`config.mk`:
```
export PLATFORM = asap7
export DESIGN_NAME = ex_alu_stage
export DESIGN_NICKNAME = d
export VERILOG_FILES = /design/src/rtl/alu_pkg.sv /design/src/rtl/alu_core.sv /design/src/rtl/ex_alu_stage.sv
export SDC_FILE = /design/constraint.sdc
export NUM_CORES = 1
export LEC_CHECK = 0
export BUFFER_PORTS_ARGS = -buffer_cell BUFx2_ASAP7_75t_R
export CAP_MARGIN = 20
export CORE_MARGIN = 0.5
export CORE_UTILIZATION = 50
export CORNER = TC
export CTS_BUF_LIST = BUFx16f_ASAP7_75t_R
export CTS_CLUSTER_SIZE = 30
export DETAILED_ROUTE_END_ITERATION = 10
export PLACE_DENSITY_LB_ADDON = 0.1
export SETUP_SLACK_MARGIN = 40.0
export SLEW_MARGIN = 20
export SYNTH_ARGS = -nofsm -noshare
export SYNTH_HDL_FRONTEND = slang
export SYNTH_SLANG_ARGS = --single-unit
```
`constraint.sdc`:
```
# times in ps, capacitances in fF
create_clock -name clk -period 640 [get_ports clk]
set_clock_uncertainty 10 [all_clocks]
set_input_delay 64 -clock clk [delete_from_list [all_inputs] [get_ports clk]]
set_output_delay 64 -clock clk [all_outputs]
set_load 3 [all_outputs]
```
`src/rtl/alu_pkg.sv`:
```
`default_nettype none
// +----------------------------------------------------------------------+
// | Module      : alu_pkg                                                |
// | Description : Shared types for the execute stage: ALU control codes, |
// |               NZCV flag bundle and operand width.                    |
// | Revision    : 1.0 - initial release                                  |
// +----------------------------------------------------------------------+
package alu_pkg;

  localparam int DATA_W = 64;

  typedef enum logic [2:0] {
    ALU_PASS_B = 3'b000,
    ALU_ADD    = 3'b010,
    ALU_SUB    = 3'b011,
    ALU_AND    = 3'b100,
    ALU_OR     = 3'b101,
    ALU_XOR    = 3'b110
  } alu_ctrl_e;

  typedef struct packed {
    logic n;
    logic z;
    logic c;
    logic v;
  } alu_flags_t;

  // Codes 001 and 111 have no operation assigned.
  function automatic logic is_legal_ctrl(input logic [2:0] ctrl);
    return !((ctrl == 3'b001) || (ctrl == 3'b111));
  endfunction

endpackage
`default_nettype wire

```
`src/rtl/alu_core.sv`:
```
`default_nettype none
// +----------------------------------------------------------------------+
// | Module      : alu_core                                               |
// | Description : Purely combinational ALU. Computes result and NZCV for |
// |               the given control code and flags unassigned codes.     |
// | Revision    : 1.0 - initial release                                  |
// +----------------------------------------------------------------------+
module alu_core #(
  parameter int DATA_W = alu_pkg::DATA_W
) (
  input  logic [2:0]        ctrl_i,
  input  logic [DATA_W-1:0] a_i,
  input  logic [DATA_W-1:0] b_i,
  output logic [DATA_W-1:0] result_o,
  output alu_pkg::alu_flags_t flags_o,
  output logic              illegal_o
);
  import alu_pkg::*;

  logic              is_sub;
  logic [DATA_W-1:0] b_opnd;
  logic [DATA_W:0]   sum;
  logic              sum_ovf;

  // Shared adder: subtraction is A + ~B + 1 so carry-out means "no borrow".
  always_comb begin
    is_sub  = (ctrl_i == ALU_SUB);
    b_opnd  = is_sub ? ~b_i : b_i;
    sum     = {1'b0, a_i} + {1'b0, b_opnd} + {{DATA_W{1'b0}}, is_sub};
    sum_ovf = (a_i[DATA_W-1] == b_opnd[DATA_W-1]) &&
              (sum[DATA_W-1] != a_i[DATA_W-1]);
  end

  // Result mux and flag generation; C and V are only meaningful for add/sub.
  always_comb begin
    result_o  = '0;
    flags_o   = '0;
    illegal_o = !is_legal_ctrl(ctrl_i);
    case (ctrl_i)
      ALU_PASS_B: result_o = b_i;
      ALU_ADD, ALU_SUB: begin
        result_o  = sum[DATA_W-1:0];
        flags_o.c = sum[DATA_W];
        flags_o.v = sum_ovf;
      end
      ALU_AND: result_o = a_i & b_i;
      ALU_OR:  result_o = a_i | b_i;
      ALU_XOR: result_o = a_i ^ b_i;
      default: result_o = '0;
    endcase
    flags_o.n = result_o[DATA_W-1];
    flags_o.z = (result_o == '0);
  end

endmodule
`default_nettype wire

```
`src/rtl/ex_alu_stage.sv`:
```
`default_nettype none
// +----------------------------------------------------------------------+
// | Module      : ex_alu_stage                                           |
// | Description : Execute stage. Runs alu_core, registers the result in  |
// |               the EX/MEM register behind a valid/ready handshake and |
// |               holds the architectural NZCV register.                 |
// |               Optional macro EX_ILLEGAL_TRAP_EN adds a sticky        |
// |               illegal_op trap output.                                |
// | Revision    : 1.0 - initial release                                  |
// +----------------------------------------------------------------------+
module ex_alu_stage #(
  parameter int DATA_W = alu_pkg::DATA_W,
  parameter int REG_W  = 5
) (
  input  logic              clk,
  input  logic              reset_n,
  input  logic              in_valid,
  output logic              in_ready,
  input  logic [2:0]        ALU_ctrl,
  input  logic [DATA_W-1:0] op_a,
  input  logic [DATA_W-1:0] op_b,
  input  logic              set_flags,
  input  logic [REG_W-1:0]  rd_in,
  input  logic              reg_write_in,
  input  logic              flush,
  output logic              out_valid,
  input  logic              out_ready,
  output logic [DATA_W-1:0] result,
  output logic [REG_W-1:0]  rd_out,
  output logic              reg_write_out,
  output logic              flag_n,
  output logic              flag_z,
  output logic              flag_v,
  output logic              flag_c,
  output logic              cond_lt
`ifdef EX_ILLEGAL_TRAP_EN
  ,
  output logic              illegal_op
`endif
);
  import alu_pkg::*;

  logic [DATA_W-1:0] alu_result;
  alu_flags_t        alu_flags;
  logic              alu_illegal;
  logic              accept;

  logic              out_valid_q, out_valid_d;
  logic [DATA_W-1:0] result_q,    result_d;
  logic [REG_W-1:0]  rd_q,        rd_d;
  logic              reg_write_q, reg_write_d;
  alu_flags_t        flags_q,     flags_d;

  alu_core #(
    .DATA_W (DATA_W)
  ) u_alu_core (
    .ctrl_i    (ALU_ctrl),
    .a_i       (op_a),
    .b_i       (op_b),
    .result_o  (alu_result),
    .flags_o   (alu_flags),
    .illegal_o (alu_illegal)
  );

  // Ready whenever the output slot is empty or being drained this cycle.
  always_comb begin
    in_ready = !out_valid_q || out_ready;
    accept   = in_valid && in_ready && !flush;
  end

  // Next state: flush wins, then accept (may overlap a drain), then drain.
  always_comb begin
    out_valid_d = out_valid_q;
    result_d    = result_q;
    rd_d        = rd_q;
    reg_write_d = reg_write_q;
    flags_d     = flags_q;
    if (flush) begin
      out_valid_d = 1'b0;
    end else if (accept) begin
      out_valid_d = 1'b1;
      result_d    = alu_result;
      rd_d        = rd_in;
      reg_write_d = reg_write_in && !alu_illegal;
      if (set_flags && !alu_illegal) begin
        flags_d = alu_flags;
      end
    end else if (out_ready) begin
      out_valid_d = 1'b0;
    end
  end

  // EX/MEM pipeline register and architectural flag register.
  always_ff @(posedge clk or negedge reset_n) begin
    if (!reset_n) begin
      out_valid_q <= 1'b0;
      result_q    <= '0;
      rd_q        <= '0;
      reg_write_q <= 1'b0;
      flags_q     <= '0;
    end else begin
      out_valid_q <= out_valid_d;
      result_q    <= result_d;
      rd_q        <= rd_d;
      reg_write_q <= reg_write_d;
      flags_q     <= flags_d;
    end
  end

`ifdef EX_ILLEGAL_TRAP_EN
  logic illegal_q;

  // Sticky trap: set on accepting an unassigned code, cleared only by reset.
  always_ff @(posedge clk or negedge reset_n) begin
    if (!reset_n) begin
      illegal_q <= 1'b0;
    end else if (accept && alu_illegal) begin
      illegal_q <= 1'b1;
    end
  end

  assign illegal_op = illegal_q;
`endif

  assign out_valid     = out_valid_q;
  assign result        = result_q;
  assign rd_out        = rd_q;
  assign reg_write_out = reg_write_q;
  assign flag_n        = flags_q.n;
  assign flag_z        = flags_q.z;
  assign flag_c        = flags_q.c;
  assign flag_v        = flags_q.v;
  assign cond_lt       = flags_q.n ^ flags_q.v;

endmodule
`default_nettype wire

```
-- Word-level counts from Yosys, hierarchy flattened
Index checks and enable logic that the tools add are counted.
- flip-flop bits (word level): 75
- bits in latches: 0
- bits in writable memories: 0
- ROM bits: 0
- bits of input ports: 143
- output and inout port bits: 77
- word-level logic and storage cells: 47
- memories: 0
- $add $sub $neg: 2
- multiply operators: 0
- divide/modulo/power cells: 0
- $lt $le $gt $ge: 0
- equal/unequal tests: 9
- shift-type cells: 0
- multiplexer cells: 6
- bitwise operators: 6
- reductions and logical operators: 16
- operator list (operator ; count):
    one-hot mux 64 bit (5 select lines) ; 1
    adder 64 x 64 -> 65 bit ; 1
    adder 65 x 1 -> 65 bit ; 1
    bitwise AND 64 bit ; 1
    zero test 64 bit ; 1
    two-way mux 64 bit ; 1
    NOT 64 bit ; 1
    OR 64 bit ; 1
    bitwise XOR 64 bit ; 1
    == test 3 bit (second input constant) ; 4
    == test 3 x 2 -> 1 bit (second input constant) ; 2
    logical AND 1 bit ; 5
    == test 3 x 1 -> 1 bit (second input constant) ; 1
    zero test 1 bit ; 3
    zero test 3 bit ; 1
    two-way mux 1 bit ; 3
    AND reduction 3 bit ; 1
    nonzero test 3 bit ; 1
    logical OR 1 bit ; 2
    two-way mux 2 bit ; 1
    AND reduction 2 bit ; 1
    OR reduction 2 bit ; 1
    == test 1 bit ; 1
    != test 1 bit ; 1
    2 further kinds ; 2

-- Depth between registers and ports, before layout
Gate-level depths: netlist of run 1.
- depth after elaboration: 7
- mapped depth: 20
- gate-level depth less buffers: 18

-- Modules after synthesis
From an unflattened synthesis of run 1, not the netlist that was laid out.
- cells, all modules: 2305
- area total of the unflattened synthesis: 267.864 um^2
- by module, submodules not included (module ; times used ; cells each ; area an instance (um^2) ; seq. area each (um^2)):
    alu_core ; 1 ; 1979 ; 219.225 ; 0.000
    ex_alu_stage ; 1 ; 326 ; 48.639 ; 28.431

-- Worst setup path after synthesis of run 1
No wires, ideal clock.
- kind: input -> register
- start point: input ALU_ctrl[0]
- end point: register flags_q (netlist bit flag_z)
- library setup time: 19.0 ps
- arrival: 612.0 ps
- required time: 611.0 ps
- setup slack: -1.0 ps
- cell stages on the path: 19
- buffers on the path: 3
- cell sequence: BUFx4f -> NAND2x2 -> BUFx3 -> OA21x2 -> NOR2x1 -> FAx1 -> BUFx2 -> OAI21x1 -> OR3x1 -> AO31x2 -> OA211x2 -> OA21x2 -> OA21x2 -> XOR2x2 -> OA222x2 -> AND5x1 -> AND5x1 -> AND5x1 -> AO31x2
- cells in the longest elaborated chain, start to end: 6
- elaborated cells between the ends (all ways): 18
- those cells by class: add/sub: 2; eq/ne: 7; mux: 2; reduce/logical: 7
- RTL lines (what ; RTL line ; source):
    from (decl) ; ex_alu_stage.sv:19 ; input logic [2:0] ALU_ctrl,
    == test 3 x 2 -> 1 bit ; alu_core.sv:27, alu_core.sv:39 ;
    two-way mux 64 bit ; alu_core.sv:28 ; b_opnd = is_sub ? ~b_i : b_i;
    adder 64 x 64 -> 65 bit ; alu_core.sv:29 ; sum = {1'b0, a_i} + {1'b0, b_opnd} + {{DATA_W{1'b0}}, is_sub};
    adder 65 x 1 -> 65 bit ; alu_core.sv:29 ;
    one-hot mux 64 bit (5 select lines) ; alu_core.sv:39 ; case (ctrl_i)
    zero test 64 bit ; alu_core.sv:52 ; flags_o.z = (result_o == '0);
    to (signal assigned) ; ex_alu_stage.sv:106 ; flags_q <= flags_d;
    to (decl) ; ex_alu_stage.sv:52 ; alu_flags_t flags_q, flags_d;
Several ways; a longest one is shown, not always the timed one.
A chain may end at the register's enable or synchronous reset.

-- Worst setup path after layout of run 1
Ends and elaborated chain as after synthesis.

==> results.json, run 1 <==
{
  "viasPerCell": 8.436,
  "nFillCells": 2798,
  "multiInputGateArea_um2": 188.6,
  "drtPass1Iterations": 6,
  "layout_common_cells": "BUFx3, AO21x1, BUFx2",
  "post-place-ws_ps": -22.28,
  "wirelength_m2_um": 2779,
  "rsz0062_at_grt": "yes",
  "initial_core_util": 0.5050,
  "grtUsagem4": 0.03476,
  "sequentialPowerShare": 0.163,
  "drc": 0,
  "dp_hpwl_um": 6220,
  "hold_viol": 0,
  "final_util": 0.6092,
  "intPower_mw": 0.5911,
  "arrival_ps": 628,
  "clockPowerShare": 0.166,
  "swShare": 0.4136,
  "htree_levels": 3,
  "grt-ovfl-total": 0,
  "setup_viol": 0,
  "ios": 220,
  "ys_types": 51,
  "combinationalPowerShare": 0.671,
  "cts_tree": "built",
  "synthArstFlopShare": 1.000,
  "die_x_um": 22.76,
  "worst_slack_ps": 29.57,
  "drtIter0Drc": 576,
  "ctsHoldBuffers": 0,
  "synth_flop_cell": "DFFASRHQNx1",
  "power_density_nw_per_um2": 3531,
  "max_cap_viol_count": 0,
  "min_period_over_period": 0.9538,
  "syn_avg_cell_area_um2": 0.1147,
  "dp_cells": 2705,
  "vias": 23040,
  "hold_path.class": "in -> async",
  "ys_ff_latch": 75,
  "cp_max_fo": 39,
  "final_common_cell": "BUFx3",
  "power.total_mw": 1.009,
  "rr_worst_depth": 12,
  "row_count": 80,
  "wl_per_cell_um": 2.754,
  "syn2layout_area_growth_pct": 20.63,
  "layout-drive-gt1-share": 0.5056,
  "die-area_um2": 518.1,
  "grt_max_degree": 77,
  "syn_area_um2": 236.8,
  "m3_length_um": 3547,
  "stdcell_count": 2731,
  "ant_nets": 0,
  "gp_congestion": 0.6833,
  "grt-busiest-layer": "M2",
  "use_m2": 0.4331,
  "placed_area_um2": 280.1,
  "ys_warn_count": 1,
  "synth_cells": 2065,
  "regArea_um2": 28.43,
  "core_area_um2": 468.9,
  "wl_m4_um": 1068,
  "grt_pass1_wl_um": 10980,
  "finalHoldWorstSlack_ps": 29.03,
  "antennaDiodeCount": 0,
  "worstMarginPinSlew_ps": 213.1,
  "critPathKind": "in -> reg",
  "worstPathRequired_ps": 658,
  "min_period_ps": 610.4,
  "status": "finished clean",
  "slew_headroom": 0.3341,
  "design_area_um2": 285.7,
  "switchingPower_mw": 0.4172,
  "die_y_um": 22.76,
  "num-nets-final": 2710,
  "max_freq_ghz": 1.638,
  "grt_pass1_vias": 19360,
  "grt.m3_usage": 0.3400,
  "end_kind": "register",
  "clkLatencyLatePin_ps": 48,
  "slew_viol_final": 0,
  "p_leak_nw": 235.3,
  "ctsRootBufferMaster": "BUFx16f",
  "track_usage": 0.1701,
  "routed_wirelength_um": 7522,
  "ir_drop_mv": 3.527,
  "path_clk_slew_ps": 11,
  "yosysSeqAreaShare": 0.1201,
  "cp-start-kind": "input port",
  "numCtsBuffers": 9,
  "io_buffers": 219,
  "cts.sinks": 75,
  "fin_tns_setup_ps": 0,
  "cts_buffer_depth": 2
}
[state kept, by name, indices dropped and copies added (netlist names)]
| name | cells |
|---|---|
| flag_c | 1 |
| flag_n | 1 |
| flag_v | 1 |
| flag_z | 1 |
| out_valid | 1 |
| rd_out | 5 |
| reg_write_out | 1 |
| result | 64 |
[power by group through the flow]
| stage | clock, mW | combinational (mW) | sequential, mW |
|---|---|---|---|
| floorplan | 0 | 0.468 | 0.164 |
| global placement | 0 | 0.660 | 0.165 |
| detailed placement | 0 | 0.664 | 0.166 |
| CTS | 0.168 | 0.669 | 0.164 |
| global route | 0.172 | 0.699 | 0.165 |
| finish | 0.168 | 0.677 | 0.164 |
[cell families (layout without fill, tap and decap cells)]
group | Yosys count | count (layout) | synth area share
xor+xnor | 157 | 157 | 0.1065
simple gates | 705 | 706 | 0.2860
other cells | 1 | 75 | 0.0001847
compound gates | 742 | 742 | 0.3650
flops | 75 | 75 | 0.1201
buf+inv | 319 | 750 | 0.08540
fa+ha+maj | 66 | 66 | 0.03688
[path summary, 6_finish.rpt]
check / from / to / slack (ps)
max in group asynchronous: reset_n / result[14]$_DFFE_PN0P_ / 462
max: ALU_ctrl[0] / flag_z$_DFFE_PN0P_ / 30
max reg2reg: out_valid$_DFFE_PN0P_ / flag_z$_DFFE_PN0P_ / 174
min: reset_n / rd_out[3]$_DFFE_PN0P_ / 29
min reg2reg: result[15]$_DFFE_PN0P_ / result[15]$_DFFE_PN0P_ / 50
min in group clk: flush / out_valid$_DFFE_PN0P_ / 33
[cell usage after synthesis (37+ instances only)]
| master | instances | share of area |
|---|---|---|
| AND2x2 | 156 | 0.058 |
| AND3x1 | 88 | 0.033 |
| AND4x1 | 68 | 0.029 |
| AO21x1 | 246 | 0.091 |
| AO221x1 | 39 | 0.024 |
| AO22x1 | 42 | 0.023 |
| AOI21x1 | 39 | 0.019 |
| BUFx2 | 116 | 0.036 |
| DFFASRHQNx1 | 75 | 0.12 |
| INVx1 | 169 | 0.031 |
| MAJx2 | 65 | 0.036 |
| NAND2x1 | 113 | 0.042 |
| NAND3x1 | 43 | 0.029 |
| NOR2x1 | 65 | 0.024 |
| OA211x2 | 62 | 0.031 |
| OA21x2 | 143 | 0.062 |
| OR2x2 | 58 | 0.021 |
| OR3x1 | 45 | 0.017 |
| OR4x1 | 37 | 0.016 |
| XNOR2x2 | 112 | 0.076 |
| XOR2x2 | 43 | 0.029 |
[metal layers]
layer / up-vias / share of wire
M6: 0 / 0
M2: 12610 / 0.37
M5: 0 / 0.017
M3: 1802 / 0.47
M1: 8470 / -
M4: 157 / 0.14
M7: - / 0
[critical path: stages]
cell	delay (ps)
BUFx12f	14
AND2x4	26
BUFx6f	27
BUFx24	37
AO21x1	31
BUFx3	20
AND4x1	23
AND4x1	25
OA211x2	40
OR4x1	47
AOI221x1	27
OAI21x1	25
XNOR2x2	33
OA222x2	35
AND4x1	31
AND5x1	40
AND5x1	39
AO31x2	22
[repair_timing]
item                                    CTS  global route
resized for setup                        19             8
setup buffers                             4             5
endpoints found under the setup margin    3             3
cloned                                    1             0
pin swaps                                11             5
[cell type report]
class                           count  share of cell area
Tie cell                           75             0.01148
Sequential cell                    75             0.09953
Clock buffer                        9             0.01011
Tap cell                          160             0.01633
Clock inverter                      7            0.002909
Timing Repair Buffer              564              0.1730
Multi-Input combinational cell   1671              0.6603
Inverter                          170             0.02634
(Power assumes the default switching activity.)
==> run 2: changes to the inputs <==
ABC_AREA = 1   (was not set)
==> run 2 against run 1 <==
  * First-iteration DRC count decreased by 27%
  * Sequential cell count unchanged
  * Maximum frequency increased by 5.5%
  * Design area decreased by 1.7%
  * Count of clock-buffer cells in the layout unchanged
  * Sequential share of layout area increased by 0.18 points
  * Largest power group unchanged
==> results.json, run 2 <==
{
  "worstHoldStart": "rd_in[4]",
  "row_count": 83,
  "r2r_end": "result[61]$_DFFE_PN0P_",
  "critPathKind": "in -> reg",
  "fin_tns_setup_ps": 0,
  "power_density_nw_per_um2": 3313,
  "grt-ovfl-total": 0,
  "design_area_um2": 280.7,
  "holdPathStages": 2,
  "use_m2": 0.4062,
  "min_period_ps": 578.5,
  "drc": 0,
  "dp_hpwl_um": 6076,
  "yosys.area.top_type_share": 0.1528,
  "min_to": "rd_out[4]$_DFFE_PN0P_",
  "ctsRootBufferMaster": "BUFx16f",
  "grtUsagem4": 0.03522,
  "ys_warn_count": 1,
  "routed_wirelength_um": 7166,
  "grt.m3_usage": 0.2853,
  "initial_core_util": 0.5080,
  "rrSetupSlack_ps": 237,
  "io_buffers": 219,
  "cts.sinks": 75,
  "synth_common_cells": "NAND2x1, INVx1, OAI21x1",
  "ctsHoldBuffers": 0,
  "ant_nets": 0,
  "slew_viol_final": 0,
  "hold_path.class": "in -> reg",
  "cts_tree": "built",
  "die-area_um2": 561.5,
  "synthArstFlopShare": 1.000,
  "ys_ff_latch": 75,
  "gp_congestion": 0.6388,
  "placed_area_um2": 277.0,
  "die_x_um": 23.70,
  "min_period_over_period": 0.9039,
  "final_common_cell": "NAND2x1",
  "max_cap_viol_count": 0,
  "rsz0062_at_grt": "no",
  "yosys.area.top_type": "NAND2x1",
  "vias": 22530,
  "rr_worst_depth": 7,
  "grt-busiest-layer": "M2",
  "cts_buffer_depth": 2,
  "arrival_ps": 607,
  "postCtsSetupRepairBufs": 0,
  "ir_drop_mv": 1.926,
  "end_kind": "register",
  "p_leak_nw": 194.6,
  "numCtsBuffers": 9,
  "syn2layout_area_growth_pct": 8.972,
  "layout-drive-gt1-share": 0.1744,
  "synth_area_leaders": "NAND2x1, OAI21x1, AOI21x1",
  "syn_area_um2": 257.6,
  "largest_reg_flops": 64,
  "nFillCells": 3085,
  "critPathLaunch": "ALU_ctrl[0]",
  "ios": 220,
  "viasPerCell": 7.660,
  "wl_per_cell_um": 2.437,
  "grt_pass1_wl_um": 10710,
  "drtIter0Drc": 420,
  "synth_cells": 2548,
  "slew_headroom": 0.3065,
  "antennaDiodeCount": 0,
  "timing.rr.start": "out_valid$_DFFE_PN0P_",
  "worstPathRequired_ps": 668,
  "syn_avg_cell_area_um2": 0.1011,
  "grt_pass1_vias": 19470,
  "path_clk_slew_ps": 10,
  "htree_levels": 3,
  "yosysSeqAreaShare": 0.1104,
  "grt_max_degree": 95,
  "power.total_mw": 0.9300,
  "post_cts_resized": 0,
  "clkLatencyLatePin_ps": 47,
  "num-nets-final": 2915,
  "hold_viol": 0,
  "drtPass1Iterations": 4,
  "worstMarginPinSlew_ps": 221.9,
  "status": "finished clean",
  "ys_types": 33,
  "core_area_um2": 507.0,
  "synth_flop_cell": "DFFASRHQNx1",
  "yosysMostFrequentCell": "NAND2x1",
  "cp_max_fo": 47,
  "track_usage": 0.1522,
  "layout_common_cells": "NAND2x1, INVx1, OAI21x1",
  "cp-start-kind": "input port",
  "max_freq_ghz": 1.729,
  "die_y_um": 23.70,
  "setup_viol": 0
}
==> run 2: worst max-delay path by stage <==
stage | depth (start not counted) | to | slack (ps)
3_3_place_gp | 24 | flag_z$_DFFE_PN0P_ | 39
4_1_cts | 22 | flag_z$_DFFE_PN0P_ | 85
5_1_grt | 22 | flag_z$_DFFE_PN0P_ | 47
6_report | 21 | flag_z$_DFFE_PN0P_ | 62
2_1_floorplan | 23 | flag_z$_DFFE_PN0P_ | 67
3_5_place_dp | 24 | flag_z$_DFFE_PN0P_ | 35
==> run 2: cells by family (layout without fill, tap and decap cells) <==
logic type      Yosys count  in the layout  synth area share
buf+inv                 542            695            0.1059
fa+ha+maj                 6              6          0.003340
simple gates            956            956            0.3491
other cells               1             75         0.0001698
xor+xnor                 85             85           0.05293
compound gates          883            883            0.3782
flops                    75             75            0.1104
==> run 2: layout make-up <==
type	instances	area, µm²	share of cell area
clock buffer	9	2.887	0.01029
clock inverter	6	0.4082	0.001455
inverter	432	18.92	0.06743
sequential	75	28.43	0.1013
tap	166	4.841	0.01725
multi-input combinational	1930	202.1	0.7202
timing repair buffer	248	19.77	0.07044
tie	75	3.281	0.01169
==> run 2: critical path, stage by stage <==
cell and delay (ps):
BUFx2 28, NAND2x2 24, NOR2x2 16, BUFx10 35, NOR2x1 37, OAI21x1 21, NAND2x1 30, NOR2x1 32
NAND2x1 26, NOR2x1 24, AND2x2 27, NAND2x1 18, NAND2x1 22, XOR2x2 38, AOI21x1 18, NAND2x1 26
NOR2x1 16, NAND3x1 17, NOR2x1 20, NAND2x1 16, OAI21x1 10
==> run 2: per-stage QoR <==
step | instances | hold slack (ps) | utilization | setup WS [ps]
floorplan | 2622 | 32.84 | - | 67.40
global placement | 2926 | 59.79 | 0.5464 | 39.19
detailed placement | 2926 | 60.10 | 0.5464 | 35.38
CTS | 2941 | 24.70 | 0.5529 | 84.65
global route | 2941 | 26.30 | 0.5535 | 46.98
finish | 2941 | 28.52 | 0.5535 | 61.53
==> run 2: layer usage <==
metal	vias up	wire length, µm
M7	-	0
M6	0	0
M5	0	90
M4	133	907
M3	1473	3266
M2	12360	2902
M1	8561	-
==> run 2: where the power goes <==
part / leakage, nW / internal, mW / switching (mW)
clock network: 5.01 / 0.0993 / 0.0594
registers: 12.3 / 0.144 / 0.0156
logic: 177 / 0.216 / 0.396
total: 195 / 0.458 / 0.471
==> run 3: changes to the inputs <==
clock period = 620 ps   (was 640 ps; I/O delays follow)
==> run 3 against run 2 <==
  * Largest power group unchanged
  * Critical path type unchanged
  * Sequential share of layout area is essentially flat
  * Critical path depth is the same
  * Hold slack lost 2.4 ps
  * Die area is the same
  * First-iteration DRC count shrank 30%
  * Highest routed layer is now M6
  * Combinational power grew 3.6%
  * Count of clock-buffer cells in the layout is the same
  * Design area is essentially flat
  * Sequential cell count is the same
  * Non-clock buffer count grew 6
==> results.json, run 3 (synthesis results as in run 2) <==
{
  "ir_drop_mv": 1.962,
  "track_usage": 0.1546,
  "ctsRootBufferMaster": "BUFx16f",
  "drtPass1Iterations": 4,
  "max_cap_viol_count": 0,
  "wl_per_cell_um": 2.472,
  "cp-start-kind": "input port",
  "drc": 0,
  "routed_wirelength_um": 7287,
  "rsz0062_at_grt": "no",
  "ios": 220,
  "fin_tns_setup_ps": 0,
  "min_period_ps": 558.2,
  "antennaDiodeCount": 0,
  "die-area_um2": 561.5,
  "core_area_um2": 507.0,
  "p_leak_nw": 194.9,
  "nFillCells": 3070,
  "die_x_um": 23.70,
  "final_common_cell": "NAND2x1",
  "syn2layout_area_growth_pct": 9.006,
  "postCtsSetupRepairBufs": 0,
  "num-nets-final": 2921,
  "max_freq_ghz": 1.791,
  "layout-drive-gt1-share": 0.1747,
  "drtIter0Drc": 295,
  "die_y_um": 23.70,
  "cp_max_fo": 61,
  "hold_path.class": "in -> reg",
  "slew_viol_final": 0,
  "ant_nets": 0,
  "end_kind": "register",
  "io_buffers": 219,
  "critPathKind": "in -> reg",
  "arrival_ps": 587,
  "cts.sinks": 75,
  "gp_congestion": 0.6649,
  "vias": 22600,
  "min_period_over_period": 0.9004,
  "grt_pass1_wl_um": 10880,
  "post_cts_resized": 0,
  "viasPerCell": 7.667,
  "rrSetupSlack_ps": 215,
  "largest_reg_flops": 64,
  "dp_hpwl_um": 6167,
  "cts_tree": "built",
  "ctsHoldBuffers": 0,
  "initial_core_util": 0.5080,
  "slew_headroom": 0.3265,
  "row_count": 83,
  "final_util": 0.5537,
  "layout_common_cells": "NAND2x1, INVx1, OAI21x1",
  "clkLatencyLatePin_ps": 47,
  "status": "finished clean",
  "hold_viol": 0,
  "numCtsBuffers": 9,
  "cts_buffer_depth": 2,
  "worstPathRequired_ps": 649,
  "grt-ovfl-total": 0,
  "worstMarginPinSlew_ps": 215.5,
  "path_clk_slew_ps": 10,
  "setup_viol": 0,
  "grt_pass1_vias": 19830,
  "power_density_nw_per_um2": 3433,
  "grt_max_degree": 95,
  "htree_levels": 3
}
run 3: changes by cell type in the layout (fill, tap and decap cells not counted), sizes merged:
| cell | before | now |
|---|---|---|
| BUF | 257 | 263 |
| INV | 438 | 439 |
run 3: through the flow:
step	power [mW]	worst slack (ps)	cells	instance area, µm²	hold WS (ps)
final	0.9639	61.76	2948	280.8	26.10
after global routing	0.9997	47.37	2948	280.8	25.12
after CTS	0.9624	74.92	2948	280.8	22.72
after detailed placement	0.7956	26.95	2932	277.4	59.78
after global placement	0.7913	26.71	2932	277.4	59.88
after floorplan	0.6643	49.40	2622	260.8	30.84
run 3: worst max-delay path, stage by stage:
cell and delay (ps):
BUFx2 21, NAND2x2 20, BUFx10 42, OAI21x1 34, INVx1 18, OAI21x1 17
NAND2x1 30, NOR2x1 30, NAND2x1 25, NOR2x1 26, AND2x2 27, NAND2x1 19
NAND2x1 22, XOR2x2 38, AOI21x1 17, NAND2x1 26, NOR2x1 16, NAND3x1 17
NOR2x1 20, NAND2x1 16, OAI21x1 10
run 3: worst paths after layout:
path                                   startpoint                endpoint  cells past startpoint
max reg2reg                 out_valid$_DFFE_PN0P_  result[62]$_DFFE_PN0P_                      7
min reg2reg                result[62]$_DFFE_PN0P_  result[62]$_DFFE_PN0P_                      2
min in group asynchronous                 reset_n   rd_out[4]$_DFFE_PN0P_                      1
min                                      rd_in[4]   rd_out[4]$_DFFE_PN0P_                      2
max                                   ALU_ctrl[1]      flag_z$_DFFE_PN0P_                     21
max in group asynchronous                 reset_n   rd_out[3]$_DFFE_PN0P_                      2
run 3: area by class of cell:
type                    instances  area (µm²)  share of cell area
multi-input cells            1930       201.8              0.7188
flip-flops and latches         75       28.43              0.1013
repair buffers                254       20.12             0.07167
inverters                     432       18.92             0.06741
well taps                     166       4.841             0.01724
tie cells                      75       3.281             0.01168
clock buffers                   9       2.887             0.01028
clock inverters                 7      0.4666            0.001662
run 3: where the power goes:
group | switching, mW | internal [mW] | total, mW | leakage, nW
sequential | 0.0162 | 0.148 | 0.164 | 12.3
clock | 0.0624 | 0.103 | 0.165 | 5.06
combinational | 0.411 | 0.223 | 0.634 | 178
total | 0.490 | 0.474 | 0.964 | 195
run 3: metal layers:
metal  track usage  share of wire  up-vias  routed length, µm
M1               -              -     8576                  -
M2          0.4064           0.40    12330               2922
M3          0.2866           0.45     1539               3249
M4         0.04380           0.14      155                991
M5         0.01858          0.016        4                120
M6               0        0.00055        0                  4
M7               0              0        -                  0
